`src/rtl/imm16_seq_pkg.sv`:
```
// Shared types and constants for the CPU micro-sequencers: state and T-state
// encodings, opcode patterns and register-pair codes.
package cpu_seq_pkg;

    typedef enum logic [1:0] {
        IDLE  = 2'd0,
        RD_LO = 2'd1,
        RD_HI = 2'd2,
        INT   = 2'd3
    } seq_state_t;

    typedef enum logic [1:0] {
        T1 = 2'd0,
        T2 = 2'd1,
        T3 = 2'd2,
        T4 = 2'd3
    } tstate_t;

    typedef enum logic {
        OP_LD = 1'b0,
        OP_JP = 1'b1
    } imm_op_t;

    typedef enum logic [1:0] {
        PAIR_BC = 2'd0,
        PAIR_DE = 2'd1,
        PAIR_HL = 2'd2,
        PAIR_SP = 2'd3
    } pair_t;

    localparam logic [7:0] OP_LD_DD_NN_MASK = 8'hCF;
    localparam logic [7:0] OP_LD_DD_NN      = 8'h01;
    localparam logic [7:0] OP_JP_NN         = 8'hC3;

    function automatic logic is_ld_dd_nn(input logic [7:0] op);
        return (op & OP_LD_DD_NN_MASK) == OP_LD_DD_NN;
    endfunction

endpackage

```
`src/rtl/imm16_seq_if.sv`:
```
// Decoder / bus / register-file signals of the 16-bit immediate sequencer.
// The sequencer uses the slave side; the surrounding CPU drives the master side.
interface imm16_seq_if;
    logic        start;
    logic [7:0]  opcode;
    logic [7:0]  din;
    logic        rd;
    logic        adr_pc;
    logic        pc_inc;
    logic        pc_load;
    logic        reg_we;
    logic [1:0]  reg_sel;
    logic [15:0] wdata;
    logic        busy;
    logic        done;
    logic        unsup;

    modport master (
        output start, opcode, din,
        input  rd, adr_pc, pc_inc, pc_load, reg_we, reg_sel, wdata, busy, done, unsup
    );

    modport slave (
        input  start, opcode, din,
        output rd, adr_pc, pc_inc, pc_load, reg_we, reg_sel, wdata, busy, done, unsup
    );
endinterface

```
`src/rtl/imm16_seq_tstate_ctr.sv`:
```
// Generic T-state counter for multi-cycle sequencers: counts T1..T4 and
// returns to T1 on the clock after restart is seen.
module tstate_ctr
    import cpu_seq_pkg::*;
(
    input  logic    clk,
    input  logic    reset,
    input  logic    restart,
    output tstate_t t,
    output logic    t4
);

    tstate_t t_q, t_d;

    always_comb begin
        t_d = restart ? T1 : tstate_t'(t_q + 2'd1);
    end

    always_ff @(posedge clk) begin
        if (reset) begin
            t_q <= T1;
        end else begin
            t_q <= t_d;
        end
    end

    assign t  = t_q;
    assign t4 = (t_q == T4);

endmodule

```
`src/rtl/imm16_seq.sv`:
```
// Micro-sequencer for LD dd,nn and JP nn: runs the two operand reads from PC
// and the register-pair or PC write-back after the M1 fetch.
//
//   state | meaning
//   IDLE  | waiting for start from M1 T4
//   RD_LO | M2: read low operand byte, then PC+1
//   RD_HI | M3: read high operand byte, then PC+1 (LD writes the pair here)
//   INT   | M4: internal cycle for JP, PC load at T4
module imm16_seq
    import cpu_seq_pkg::*;
(
    input  logic       clk,
    input  logic       reset,
    imm16_seq_if.slave bus
);

    seq_state_t state_q, state_d;
    imm_op_t    op_q, op_d;
    pair_t      sel_q, sel_d;
    logic [7:0] lo_q, lo_d;
    logic [7:0] hi_q, hi_d;
    logic       unsup_q, unsup_d;

    tstate_t t;
    logic    t4;
    logic    restart;
    logic    rd, pc_inc, reg_we, pc_load, done, accept;

    // Every state entry comes either from IDLE or from a T4, so this restarts at each entry.
    assign restart = (state_q == IDLE) || t4;

    tstate_ctr u_tctr (
        .clk     (clk),
        .reset   (reset),
        .restart (restart),
        .t       (t),
        .t4      (t4)
    );

    always_comb begin
        state_d = state_q;
        op_d    = op_q;
        sel_d   = sel_q;
        lo_d    = lo_q;
        hi_d    = hi_q;
        unsup_d = 1'b0;
        rd      = 1'b0;
        pc_inc  = 1'b0;
        reg_we  = 1'b0;
        pc_load = 1'b0;
        done    = 1'b0;

        case (state_q)
            RD_LO: begin
                rd     = (t != T4);
                pc_inc = t4;
                if (t == T3) lo_d = bus.din;
                if (t4) state_d = RD_HI;
            end
            RD_HI: begin
                rd     = (t != T4);
                pc_inc = t4;
                if (t == T3) hi_d = bus.din;
                if (t4) begin
                    if (op_q == OP_LD) begin
                        reg_we  = 1'b1;
                        done    = 1'b1;
                        state_d = IDLE;
                    end else begin
                        state_d = INT;
                    end
                end
            end
            INT: begin
                if (t4) begin
                    pc_load = 1'b1;
                    done    = 1'b1;
                    state_d = IDLE;
                end
            end
            default: ;
        endcase

        // The done clock doubles as M1 T4 of the next instruction.
        accept = bus.start && ((state_q == IDLE) || done);
        if (accept) begin
            if (is_ld_dd_nn(bus.opcode)) begin
                op_d    = OP_LD;
                sel_d   = pair_t'(bus.opcode[5:4]);
                state_d = RD_LO;
            end else if (bus.opcode == OP_JP_NN) begin
                op_d    = OP_JP;
                state_d = RD_LO;
            end else begin
                unsup_d = 1'b1;
            end
        end
    end

    always_ff @(posedge clk) begin
        if (reset) begin
            state_q <= IDLE;
            op_q    <= OP_LD;
            sel_q   <= PAIR_BC;
            lo_q    <= 8'h00;
            hi_q    <= 8'h00;
            unsup_q <= 1'b0;
        end else begin
            state_q <= state_d;
            op_q    <= op_d;
            sel_q   <= sel_d;
            lo_q    <= lo_d;
            hi_q    <= hi_d;
            unsup_q <= unsup_d;
        end
    end

    assign bus.rd      = rd;
    assign bus.adr_pc  = rd;
    assign bus.pc_inc  = pc_inc;
    assign bus.pc_load = pc_load;
    assign bus.reg_we  = reg_we;
    assign bus.reg_sel = sel_q;
    assign bus.wdata   = {hi_q, lo_q};
    assign bus.busy    = (state_q != IDLE);
    assign bus.done    = done;
    assign bus.unsup   = unsup_q;

endmodule

```
`src/flat_wrapper.sv`:
```
// flat-port wrapper written by rule: the top's interface ports become plain ports
module imm16_seq_flat import cpu_seq_pkg::*;
  (clk, reset, bus_start, bus_opcode, bus_din, bus_rd, bus_adr_pc, bus_pc_inc, bus_pc_load, bus_reg_we, bus_reg_sel, bus_wdata, bus_busy, bus_done, bus_unsup);
  imm16_seq_if bus_i ();
  input  logic clk;
  input  logic reset;
  input wire logic [$bits(bus_i.start)-1:0] bus_start;
  input wire logic [$bits(bus_i.opcode)-1:0] bus_opcode;
  input wire logic [$bits(bus_i.din)-1:0] bus_din;
  output wire logic [$bits(bus_i.rd)-1:0] bus_rd;
  output wire logic [$bits(bus_i.adr_pc)-1:0] bus_adr_pc;
  output wire logic [$bits(bus_i.pc_inc)-1:0] bus_pc_inc;
  output wire logic [$bits(bus_i.pc_load)-1:0] bus_pc_load;
  output wire logic [$bits(bus_i.reg_we)-1:0] bus_reg_we;
  output wire logic [$bits(bus_i.reg_sel)-1:0] bus_reg_sel;
  output wire logic [$bits(bus_i.wdata)-1:0] bus_wdata;
  output wire logic [$bits(bus_i.busy)-1:0] bus_busy;
  output wire logic [$bits(bus_i.done)-1:0] bus_done;
  output wire logic [$bits(bus_i.unsup)-1:0] bus_unsup;
  assign bus_i.start = bus_start;
  assign bus_i.opcode = bus_opcode;
  assign bus_i.din = bus_din;
  assign bus_rd = bus_i.rd;
  assign bus_adr_pc = bus_i.adr_pc;
  assign bus_pc_inc = bus_i.pc_inc;
  assign bus_pc_load = bus_i.pc_load;
  assign bus_reg_we = bus_i.reg_we;
  assign bus_reg_sel = bus_i.reg_sel;
  assign bus_wdata = bus_i.wdata;
  assign bus_busy = bus_i.busy;
  assign bus_done = bus_i.done;
  assign bus_unsup = bus_i.unsup;
  imm16_seq u_core (.clk(clk), .reset(reset), .bus(bus_i));
endmodule
```
`config.mk`:
```
export PLATFORM = asap7
export DESIGN_NAME = imm16_seq_flat
export DESIGN_NICKNAME = d
export VERILOG_FILES = /design/src/rtl/imm16_seq_pkg.sv /design/src/rtl/imm16_seq_if.sv /design/src/rtl/imm16_seq_tstate_ctr.sv /design/src/rtl/imm16_seq.sv /design/src/flat_wrapper.sv
export SDC_FILE = /design/constraint.sdc
export NUM_CORES = 1
export LEC_CHECK = 0
export BUFFER_PORTS_ARGS = -buffer_cell BUFx2_ASAP7_75t_R
export CELL_PAD_IN_SITES_DETAIL_PLACEMENT = 0
export CELL_PAD_IN_SITES_GLOBAL_PLACEMENT = 2
export CORE_MARGIN = 3
export CORE_UTILIZATION = 33
export CORNER = TC
export CTS_CLUSTER_SIZE = 28
export DETAILED_ROUTE_END_ITERATION = 7
export MAX_ROUTING_LAYER = M5
export PLACE_DENSITY = 0.9
export SYNTH_ARGS = -nofsm -noshare
export SYNTH_HDL_FRONTEND = slang
export SYNTH_SLANG_ARGS = --single-unit
```
`constraint.sdc`:
```
# times in ps, capacitances in fF
create_clock -name clk -period 515 [get_ports clk]
set_clock_uncertainty 5 [all_clocks]
set_input_delay 77.25 -clock clk [delete_from_list [all_inputs] [get_ports clk]]
set_output_delay 77.25 -clock clk [all_outputs]
set_load 3 [all_outputs]
```
==> results.ini, run 1 <==
[sta]
post-route-period-util = 0.647
hold_violations = 0
slew_violations = 0
relSlewSlack = 0.559
fmax_mhz = 3000
finalSetupViolations = 0
rsz0062_at_grt = false
period_minus_slack_ps = 333
worst_pin_slew_ps = 141
setup_tns_ps = 0
worst_slack_ps = 182

[grt]
grt_overflow_total = 0
grt_start_max_net_pins = 24
first_global_vias = 1169
gr-usage-m3 = 0.0529
grt_pass1_wl_um = 625
grt-busiest-layer = M3
grtUsageTotal = 0.0366
use_m4 = 0.0162
grt_use_m2 = 0.0501

[layout]
multiInputGateArea_um2 = 7.17
area_growth_pct = 21.7
finalNetCount = 189
regArea_um2 = 7.00
drive_above_1_share = 0.456
fin_util = 0.426
fillers = 258
antennaDiodeCount = 0

[power]
switching_power_w = 0.0000205
power_w = 0.0000851
irDropWorstVdd_mv = 0.877
p_sw_frac = 0.241
p_seq_frac = 0.646
leakage_nw = 19.5
powerDensity_nw_per_um2 = 4180
power_frac_clock = 0.286
power_frac_comb = 0.068
p_int_w = 0.0000646

[floorplanning]
initial_core_util = 0.350
die-height_um = 13.1
dieArea_um2 = 172
dieWidth_um = 13.1
io_pins = 45
core_area_um2 = 47.7
rows = 25

[synthesis]
synth_top_area_share = 0.419
ys_seq_elements = 24
yosysSeqAreaShare = 0.419
synth_area_leaders = DFFHQNx1, OA211x2, NAND2x1
syn-cell-area_um2 = 16.7
synth_warnings = 1
yosysUniqueCellTypes = 21
syn_nets = 149
synth_top_flop_cell = DFFHQNx1
synthCells = 130
avgSynthCellArea_um2 = 0.129
async_reset_ff_frac = 0
synth_largest_area_cell = DFFHQNx1
ys_top_cells_by_count = DFFHQNx1, INVx1, NAND2x1

[outcome]
status = completed

[placement]
hpwl_um = 346
gp_congestion = 0.524
io_buffer_count = 44
dp_worst_setup_slack_ps = 237

[route]
dr_wl_m3_um = 180
m2Wirelength_um = 147
wl_per_cell_um = 1.88
via_count = 1206
first_pass_iters = 2
antenna_left = 0
wl_um = 412
viasPerCell = 5.51
drt_iter0_markers = 23
drcViolationCount = 0
m4_length_um = 47

[clocking]
clock-sinks = 24
cts-root-buf = BUFx2
cts_resized = 0
h-tree-depth = 1
path_clk_slew_ps = 44
postCtsSetupBuffers = 0
cts_hold_buf = 0
clock_latency_ps = 51
cts_tree = built
cts_buffer_depth = 2
cts_buffers = 3

[setup_path]
crit_path_start_kind = flop
arrival_ps = 251
critPathKind = flop to primary output
endpoint_kind = primary output
required_ps = 433
reg2reg_depth = 4
critPathMaxFanout = 10

[flow_run]
cap_violations = 0

[worst_hold_path]
hp-class = input port to flop
whs_path_depth = 2

## cell families (layout without fill, tap and decap cells)
family / count (synthesis) / count (layout) / synth area share
flip-flops: 24 / 24 / 0.419
buffers and inverters: 35 / 74 / 0.152
XOR/XNOR: 2 / 2 / 0.0192
AO/OA/AOI/OAI: 30 / 30 / 0.202
AND/OR/NAND/NOR: 39 / 39 / 0.209
## per-stage QoR
stage	cell area, µm²	std cells	hold slack [ps]
finish	20.3	219	28.4
global route	20.3	219	26.9
CTS	20.3	219	27.2
detailed placement	20.0	215	74.4
global placement	20.0	215	72.0
floorplan	16.7	130	67.3
## area by class of cell
cell class	instances	area share
Multi-Input combinational cell	71	0.353
Sequential cell	24	0.344
Timing Repair Buffer	44	0.158
Clock buffer	3	0.0108
Inverter	26	0.0595
Clock inverter	1	0.00358
Tap cell	50	0.0717
## metal layers
metal  part of all wire  vias to the layer above
M1                    -                      501
M2                 0.36                      611
M3                 0.44                       68
M4                 0.11                       26
M5                0.087                        0
M6                    0                        0
M7                    0                        -
## power groups by stage
stage                clock, W  combinational (W)  sequential [W]
detailed placement          0         0.00000586       0.0000575
CTS                 0.0000250         0.00000587       0.0000549
global placement            0         0.00000583       0.0000575
global route        0.0000267         0.00000618       0.0000549
finish              0.0000244         0.00000579       0.0000549
floorplan                   0         0.00000278       0.0000575
## flip-flops by register name, indices dropped and copies added (netlist names)
name	flops
u_core.lo_q	8
u_core.bus.unsup	1
u_core.bus.reg_sel	2
u_core.hi_q	8
u_core.u_tctr.t	2
u_core.state_q	2
u_core.op_q	1
## critical path: stages, from the launching register on
cell and delay (ps):
DFFHQNx1 98, XOR2x2 53, OA21x2 23, BUFx2 24
## path summary, 6_finish.rpt
path                                    startpoint                 end  slack (ps)
worst max-delay path             u_core.state_q[1]          bus_adr_pc         182
worst min-delay path                         reset   u_core.state_q[0]          28
worst max register to register   u_core.state_q[1]      u_core.lo_q[2]         231
worst min register to register  u_core.u_tctr.t[0]  u_core.u_tctr.t[0]          73
## placed cells by master (no fill, tap or decap)
cell,instances
BUFx2,47
INVx1,24
DFFHQNx1,24
NAND2x1,19
OA211x2,18
NOR2x1,6
OA21x2,5
AND3x1,5
OR4x1,4
AO21x1,4
OR3x1,3
XOR2x2,2
INVx3,2
INVx4,1
AND4x1,1
AOI21x1,1
AND2x2,1
OAI21x1,1
OA222x2,1
Note: power is estimated with default switching activity, not from simulation.
==> run 2, diff against run 1 <==
CORE_UTILIZATION = 31   (was 33)
PLACE_DENSITY = 0.85   (was 0.9)
clock period = 320 ps   (was 515 ps; I/O delays follow)
==> run 2 against run 1 <==
Final area rose by 0.72%. Clock power is 41% higher. Sequential share of layout area decreased by 0.24 points. Utilization decreased by 2.6 points. Flip-flop and latch count is the same. Via count up 0.58%. Combinational power up 65%. Critical path depth up 1. Critical endpoint unchanged.
==> results.ini, run 2 (same netlist as run 1, synthesis figures left out) <==
[outcome]
status = completed  ; unchanged

[setup_path]
reg2reg_depth = 4  ; unchanged
cp.depth = 4  ; was 3
endpoint_kind = primary output  ; unchanged
required_ps = 267  ; was 433 ps
crit_chain = BUFx3 -> XOR2x2 -> OA21x2 -> BUFx2  ; was XOR2x2 -> OA21x2 -> BUFx2
critical-path-top-delay-family = flip-flops  ; unchanged
critPathMaxFanout = 8  ; was 10
r2r_slack_ps = 48  ; was 231 ps
cpPeakStageDelay_ps = 73  ; was 98 ps
arrival_ps = 244  ; was 251 ps
critPathKind = flop to primary output  ; unchanged
path_buf_inv = 2  ; was 1
crit_path_start_kind = flop  ; unchanged
critPathSlowestCell = DFFHQNx1  ; unchanged

[floorplanning]
io_pins = 45  ; unchanged
dieWidth_um = 13.3  ; was 13.1 µm
die-height_um = 13.3  ; was 13.1 µm
core_area_um2 = 51.2  ; was 47.7 µm²
rows = 26  ; was 25
dieArea_um2 = 178  ; was 172 µm²
initial_core_util = 0.327  ; was 0.350

[layout]
drive_above_1_share = 0.459  ; was 0.456
final_common_cell = BUFx2  ; unchanged
regArea_um2 = 7.00  ; unchanged
multiInputGateArea_um2 = 7.17  ; unchanged
antennaDiodeCount = 0  ; unchanged
final_cell_mix = BUFx2, INVx1, DFFHQNx1  ; unchanged
finalNetCount = 191  ; was 189
fillers = 274  ; was 258
reg_top3 = u_core.hi_q (8), u_core.lo_q (8)  ; unchanged
layoutNonFillerInstCount = 222  ; was 219
area_growth_pct = 22.6  ; was 21.7%
fin_util = 0.400  ; was 0.426

[placement]
io_buffer_count = 44  ; unchanged
gp_congestion = 0.522  ; was 0.524
placed_cells = 218  ; was 215
hpwl_um = 353  ; was 346 µm

[grt]
first_global_vias = 1240  ; was 1169
grtUsageTotal = 0.0376  ; was 0.0366
grt_overflow_total = 0  ; unchanged
grt_start_max_net_pins = 24  ; unchanged
grt_pass1_wl_um = 650  ; was 625 µm

[power]
power_frac_clock = 0.260  ; was 0.286
powerDensity_nw_per_um2 = 6470  ; was 4180 nW/µm²
p_seq_frac = 0.668  ; was 0.646
leakage_nw = 19.7  ; was 19.5 nW
p_sw_frac = 0.223  ; was 0.241
p_int_w = 0.000103  ; was 0.0000646 W
power_frac_comb = 0.072  ; was 0.068
irDropWorstVdd_mv = 1.49  ; was 0.877 mV
switching_power_w = 0.0000295  ; was 0.0000205 W

[sta]
hold_violations = 0  ; unchanged
setup_tns_ps = 0  ; unchanged
fmax_mhz = 3370
period_minus_slack_ps = 297
rsz0062_at_grt = false  ; unchanged
slew_violations = 0  ; unchanged
worst_pin_slew_ps = 140  ; was 141 ps
relSlewSlack = 0.561  ; was 0.559
finalSetupViolations = 0  ; unchanged
post-route-period-util = 0.928

[clocking]
path_clk_slew_ps = 37  ; was 44 ps
h-tree-depth = 1  ; unchanged
cts_tree = built  ; unchanged
cts_buffer_depth = 2  ; unchanged
cts_buffers = 3  ; unchanged
clock_latency_ps = 47  ; was 51 ps
cts-root-buf = BUFx2  ; unchanged
clock-sinks = 24  ; unchanged

[worst_hold_path]
whs_path_depth = 3  ; was 2
hp-class = input port to flop  ; unchanged

[route]
first_pass_iters = 3  ; was 2
wl_per_cell_um = 1.89  ; was 1.88 µm
via_count = 1213  ; was 1206
drcViolationCount = 0  ; unchanged
wl_um = 420  ; was 412 µm
antenna_left = 0  ; unchanged
viasPerCell = 5.46  ; was 5.51
drt_iter0_markers = 26  ; was 23

[flow_run]
cap_violations = 0  ; unchanged

[run 2: layer usage]
metal  vias up  routed length [µm]  global-route usage
M1         504                   -                   -
M2         609                 151              0.0524
M3          73                 184              0.0551
M4          27                  49              0.0173
M5           0                  35              0.0173
M6           0                   0                   -
M7           -                   0                   -
[run 2: worst paths after layout]
path | startpoint | endpoint
worst max-delay path | u_core.state_q[1] | bus_adr_pc
worst min-delay path | reset | u_core.state_q[0]
worst max register to register | u_core.state_q[0] | u_core.hi_q[5]
worst min register to register | u_core.u_tctr.t[0] | u_core.u_tctr.t[0]
[run 2: power by group through the flow]
| stage | Clock, W | Sequential [W] | Combinational [W] |
|---|---|---|---|
| after floorplan | 0 | 0.0000925 | 0.00000447 |
| after global placement | 0 | 0.0000926 | 0.00000938 |
| after detailed placement | 0 | 0.0000926 | 0.00000946 |
| after CTS | 0.0000361 | 0.0000885 | 0.00000968 |
| after global routing | 0.0000388 | 0.0000885 | 0.0000102 |
| final | 0.0000344 | 0.0000885 | 0.00000954 |
[run 2: per-stage QoR]
step / setup WS, ps / area [µm²] / power [W] / hold WS (ps)
global placement: 54.9 / 20.2 / 0.000102 / 60.1
detailed placement: 46.9 / 20.2 / 0.000102 / 59.3
finish: 23.1 / 20.5 / 0.000132 / 17.4
CTS: 20.6 / 20.5 / 0.000134 / 14.7
floorplan: 93.7 / 16.7 / 0.0000969 / 40.2
global route: 11.5 / 20.5 / 0.000138 / 14.7
[run 2: tightest hold or removal path, delay by kind of cell]
family | cells | cell delay (ps)
buffers and inverters | 2 | 31
AND/OR/NAND/NOR | 1 | 11
[run 2: cell type report]
| type | count | area share |
|---|---|---|
| clock buffer | 3 | 0.0107 |
| tap | 52 | 0.0740 |
| timing repair buffer | 46 | 0.164 |
| multi-input combinational | 71 | 0.350 |
| inverter | 26 | 0.0591 |
| sequential | 24 | 0.342 |
[run 2: timing repair]
item | CTS | global route
hold buffers | 1 | 0
gates resized for setup | 0 | 0
setup buffers | 0 | 0
endpoints found under the setup margin | 0 | 0
hold endpoints to repair | 1 | 0
==> run 3, diff against run 2 <==
CORE_UTILIZATION = 32   (was 31)
CTS_BUF_LIST = BUFx4_ASAP7_75t_R BUFx8_ASAP7_75t_R   (was unset)
PLACE_DENSITY = 0.88   (was 0.85)
==> run 3 against run 2 <==
Clock power up 35%. Non-clock buffer count decreased by 1. Hold slack worse by 2.8 ps. Utilization up 2.3 points. Final cell count shrank 0.90%. Die area decreased by 1.7%. Critical endpoint is now bus_rd. Wire length fell by 1.7%. Worst setup slack worse by 4.6 ps. Combinational power rose by 0.9%. Flip-flop and latch count is the same.
==> results.ini, run 3 (same netlist as run 1, synthesis figures left out) <==
[sta]
setup_tns_ps = 0  ; unchanged
post-route-period-util = 0.942  ; was 0.928
period_minus_slack_ps = 302  ; was 297 ps
hold_violations = 0  ; unchanged
fmax_mhz = 3320  ; was 3370 MHz
worst_pin_slew_ps = 137  ; was 140 ps
finalSetupViolations = 0  ; unchanged
slew_violations = 0  ; unchanged
rsz0062_at_grt = false  ; unchanged
relSlewSlack = 0.571  ; was 0.561

[floorplanning]
core_area_um2 = 48.5  ; was 51.2 µm²
dieArea_um2 = 175  ; was 178 µm²
die-height_um = 13.2  ; was 13.3 µm
dieWidth_um = 13.2  ; was 13.3 µm
rows = 25  ; was 26
initial_core_util = 0.345  ; was 0.327
io_pins = 45  ; unchanged

[layout]
drive_above_1_share = 0.459  ; unchanged
fillers = 265  ; was 274
finalNetCount = 190  ; was 191
reg_top3 = u_core.hi_q (8), u_core.lo_q (8)  ; unchanged
antennaDiodeCount = 0  ; unchanged
final_cell_mix = BUFx2, INVx1, DFFHQNx1  ; unchanged
final_common_cell = BUFx2  ; unchanged
final_area_um2 = 20.5  ; about the same
area_growth_pct = 22.7  ; was 22.6%

[setup_path]
r2r_slack_ps = 43  ; was 48 ps
critPathMaxFanout = 10  ; was 8
critical-path-top-delay-family = flip-flops  ; unchanged
critPathKind = flop to primary output  ; unchanged
critPathSlowestCell = DFFHQNx1  ; unchanged
arrival_ps = 249  ; was 244 ps
endpoint_kind = primary output  ; unchanged
crit_chain = XOR2x2 -> OA21x2 -> BUFx2  ; was BUFx3 -> XOR2x2 -> OA21x2 -> BUFx2
reg2reg_depth = 4  ; unchanged
r2r_end = u_core.lo_q[2]  ; was u_core.hi_q[5]
required_ps = 267  ; about the same
crit_path_start_kind = flop  ; unchanged
path_buf_inv = 1  ; was 2
cpPeakStageDelay_ps = 92  ; was 73 ps
rr_startpoint = u_core.state_q[1]  ; was u_core.state_q[0]

[grt]
first_global_vias = 1185  ; was 1240
grt_overflow_total = 0  ; unchanged
grtUsageTotal = 0.0364  ; was 0.0376
grt_start_max_net_pins = 24  ; unchanged
grt_pass1_wl_um = 623  ; was 650 µm

[route]
m2Wirelength_um = 133  ; was 151 µm
drt_iter0_markers = 23  ; was 26
first_pass_iters = 2  ; was 3
drcViolationCount = 0  ; unchanged
m4_length_um = 55  ; was 49 µm
top_layer_used = M5  ; unchanged
wl_per_cell_um = 1.88  ; was 1.89 µm
wl_um = 413  ; was 420 µm
antenna_left = 0  ; unchanged
dr_wl_m3_um = 189  ; was 184 µm
via_count = 1211  ; was 1213
viasPerCell = 5.50  ; was 5.46

[power]
power_frac_comb = 0.067  ; was 0.072
p_sw_frac = 0.228  ; was 0.223
leakage_nw = 19.7  ; about the same
p_seq_frac = 0.613  ; was 0.668
powerDensity_nw_per_um2 = 7060  ; was 6470 nW/µm²
irDropWorstVdd_mv = 1.79  ; was 1.49 mV
p_int_w = 0.000112  ; was 0.000103 W
power_frac_clock = 0.321  ; was 0.260
switching_power_w = 0.0000331  ; was 0.0000295 W

[outcome]
status = completed  ; unchanged

[clocking]
cts_tree = built  ; unchanged
clock_latency_ps = 53  ; was 47 ps
clock-sinks = 24  ; unchanged
path_clk_slew_ps = 25  ; was 37 ps
cts-root-buf = BUFx4  ; was BUFx2
postCtsSetupBuffers = 0  ; unchanged
cts_buffer_depth = 2  ; unchanged
cts_buffers = 3  ; unchanged
h-tree-depth = 1  ; unchanged

[placement]
io_buffer_count = 44  ; unchanged
hpwl_um = 343  ; was 353 µm
placed_cell_area_um2 = 20.0  ; was 20.2 µm²
gp_congestion = 0.529  ; was 0.522

[flow_run]
cap_violations = 0  ; unchanged

[worst_hold_path]
hp-class = input port to flop  ; unchanged
whs_path_depth = 3  ; unchanged
min_from = reset  ; unchanged
holdPathEnd = u_core.state_q[0]  ; unchanged

[run 3: cell types whose count changed in the layout (fill, tap and decap cells not counted), sizes merged]
cell / change
INV: +1
BUF: -1
[run 3: metal layers]
metal	vias to the layer above	track usage
M2	618	0.0469
M1	503	-
M7	-	-
M6	0	-
M5	0	0.0188
M3	64	0.0547
M4	26	0.0174
[run 3: worst min-delay path, stage by stage]
cell and delay, ps:
BUFx2 13, BUFx2 18, NOR2x1 10
[run 3: power by group through the flow]
stage               combinational (W)  clock (W)  sequential [W]
global route                0.0000103  0.0000497       0.0000887
global placement           0.00000936          0       0.0000926
finish                     0.00000963  0.0000464       0.0000887
floorplan                  0.00000447          0       0.0000925
detailed placement         0.00000949          0       0.0000926
CTS                        0.00000973  0.0000474       0.0000887
[run 3: timing repair]
action,in CTS,in global routing
hold endpoints to repair,1,0
setup endpoints to repair,0,0
hold buffers,1,0
gates resized for setup,0,0
[run 3: worst max-delay path by stage]
stage	from	to	cells after the start
4_1_cts	u_core.state_q[1]	bus_rd	3
3_5_place_dp	u_core.state_q[1]	u_core.lo_q[5]	4
3_3_place_gp	u_core.state_q[1]	u_core.lo_q[1]	4
6_report	u_core.state_q[1]	bus_rd	3
5_1_grt	u_core.state_q[1]	bus_adr_pc	3
2_1_floorplan	u_core.u_tctr.t[0]	u_core.hi_q[1]	6
[run 3: final cells by class]
type / instances / area, µm² / share of cell area
inverter: 26 / 1.21 / 0.0590
sequential: 24 / 7.00 / 0.341
clock inverter: 1 / 0.0729 / 0.00356
multi-input combinational: 71 / 7.17 / 0.350
tap: 50 / 1.46 / 0.0711
timing repair buffer: 45 / 3.28 / 0.160
clock buffer: 3 / 0.306 / 0.0149
[run 3: metrics by stage]
stage,setup slack (ps),cells,total power [W],hold slack (ps),util
finish,18.4,220,0.000145,14.6,0.423
global placement,43.8,215,0.000102,60.5,0.414
floorplan,93.7,130,0.0000969,40.2,-
CTS,18.4,220,0.000146,14.2,0.423
detailed placement,42.9,215,0.000102,60.2,0.414
global route,13.0,220,0.000149,13.8,0.423
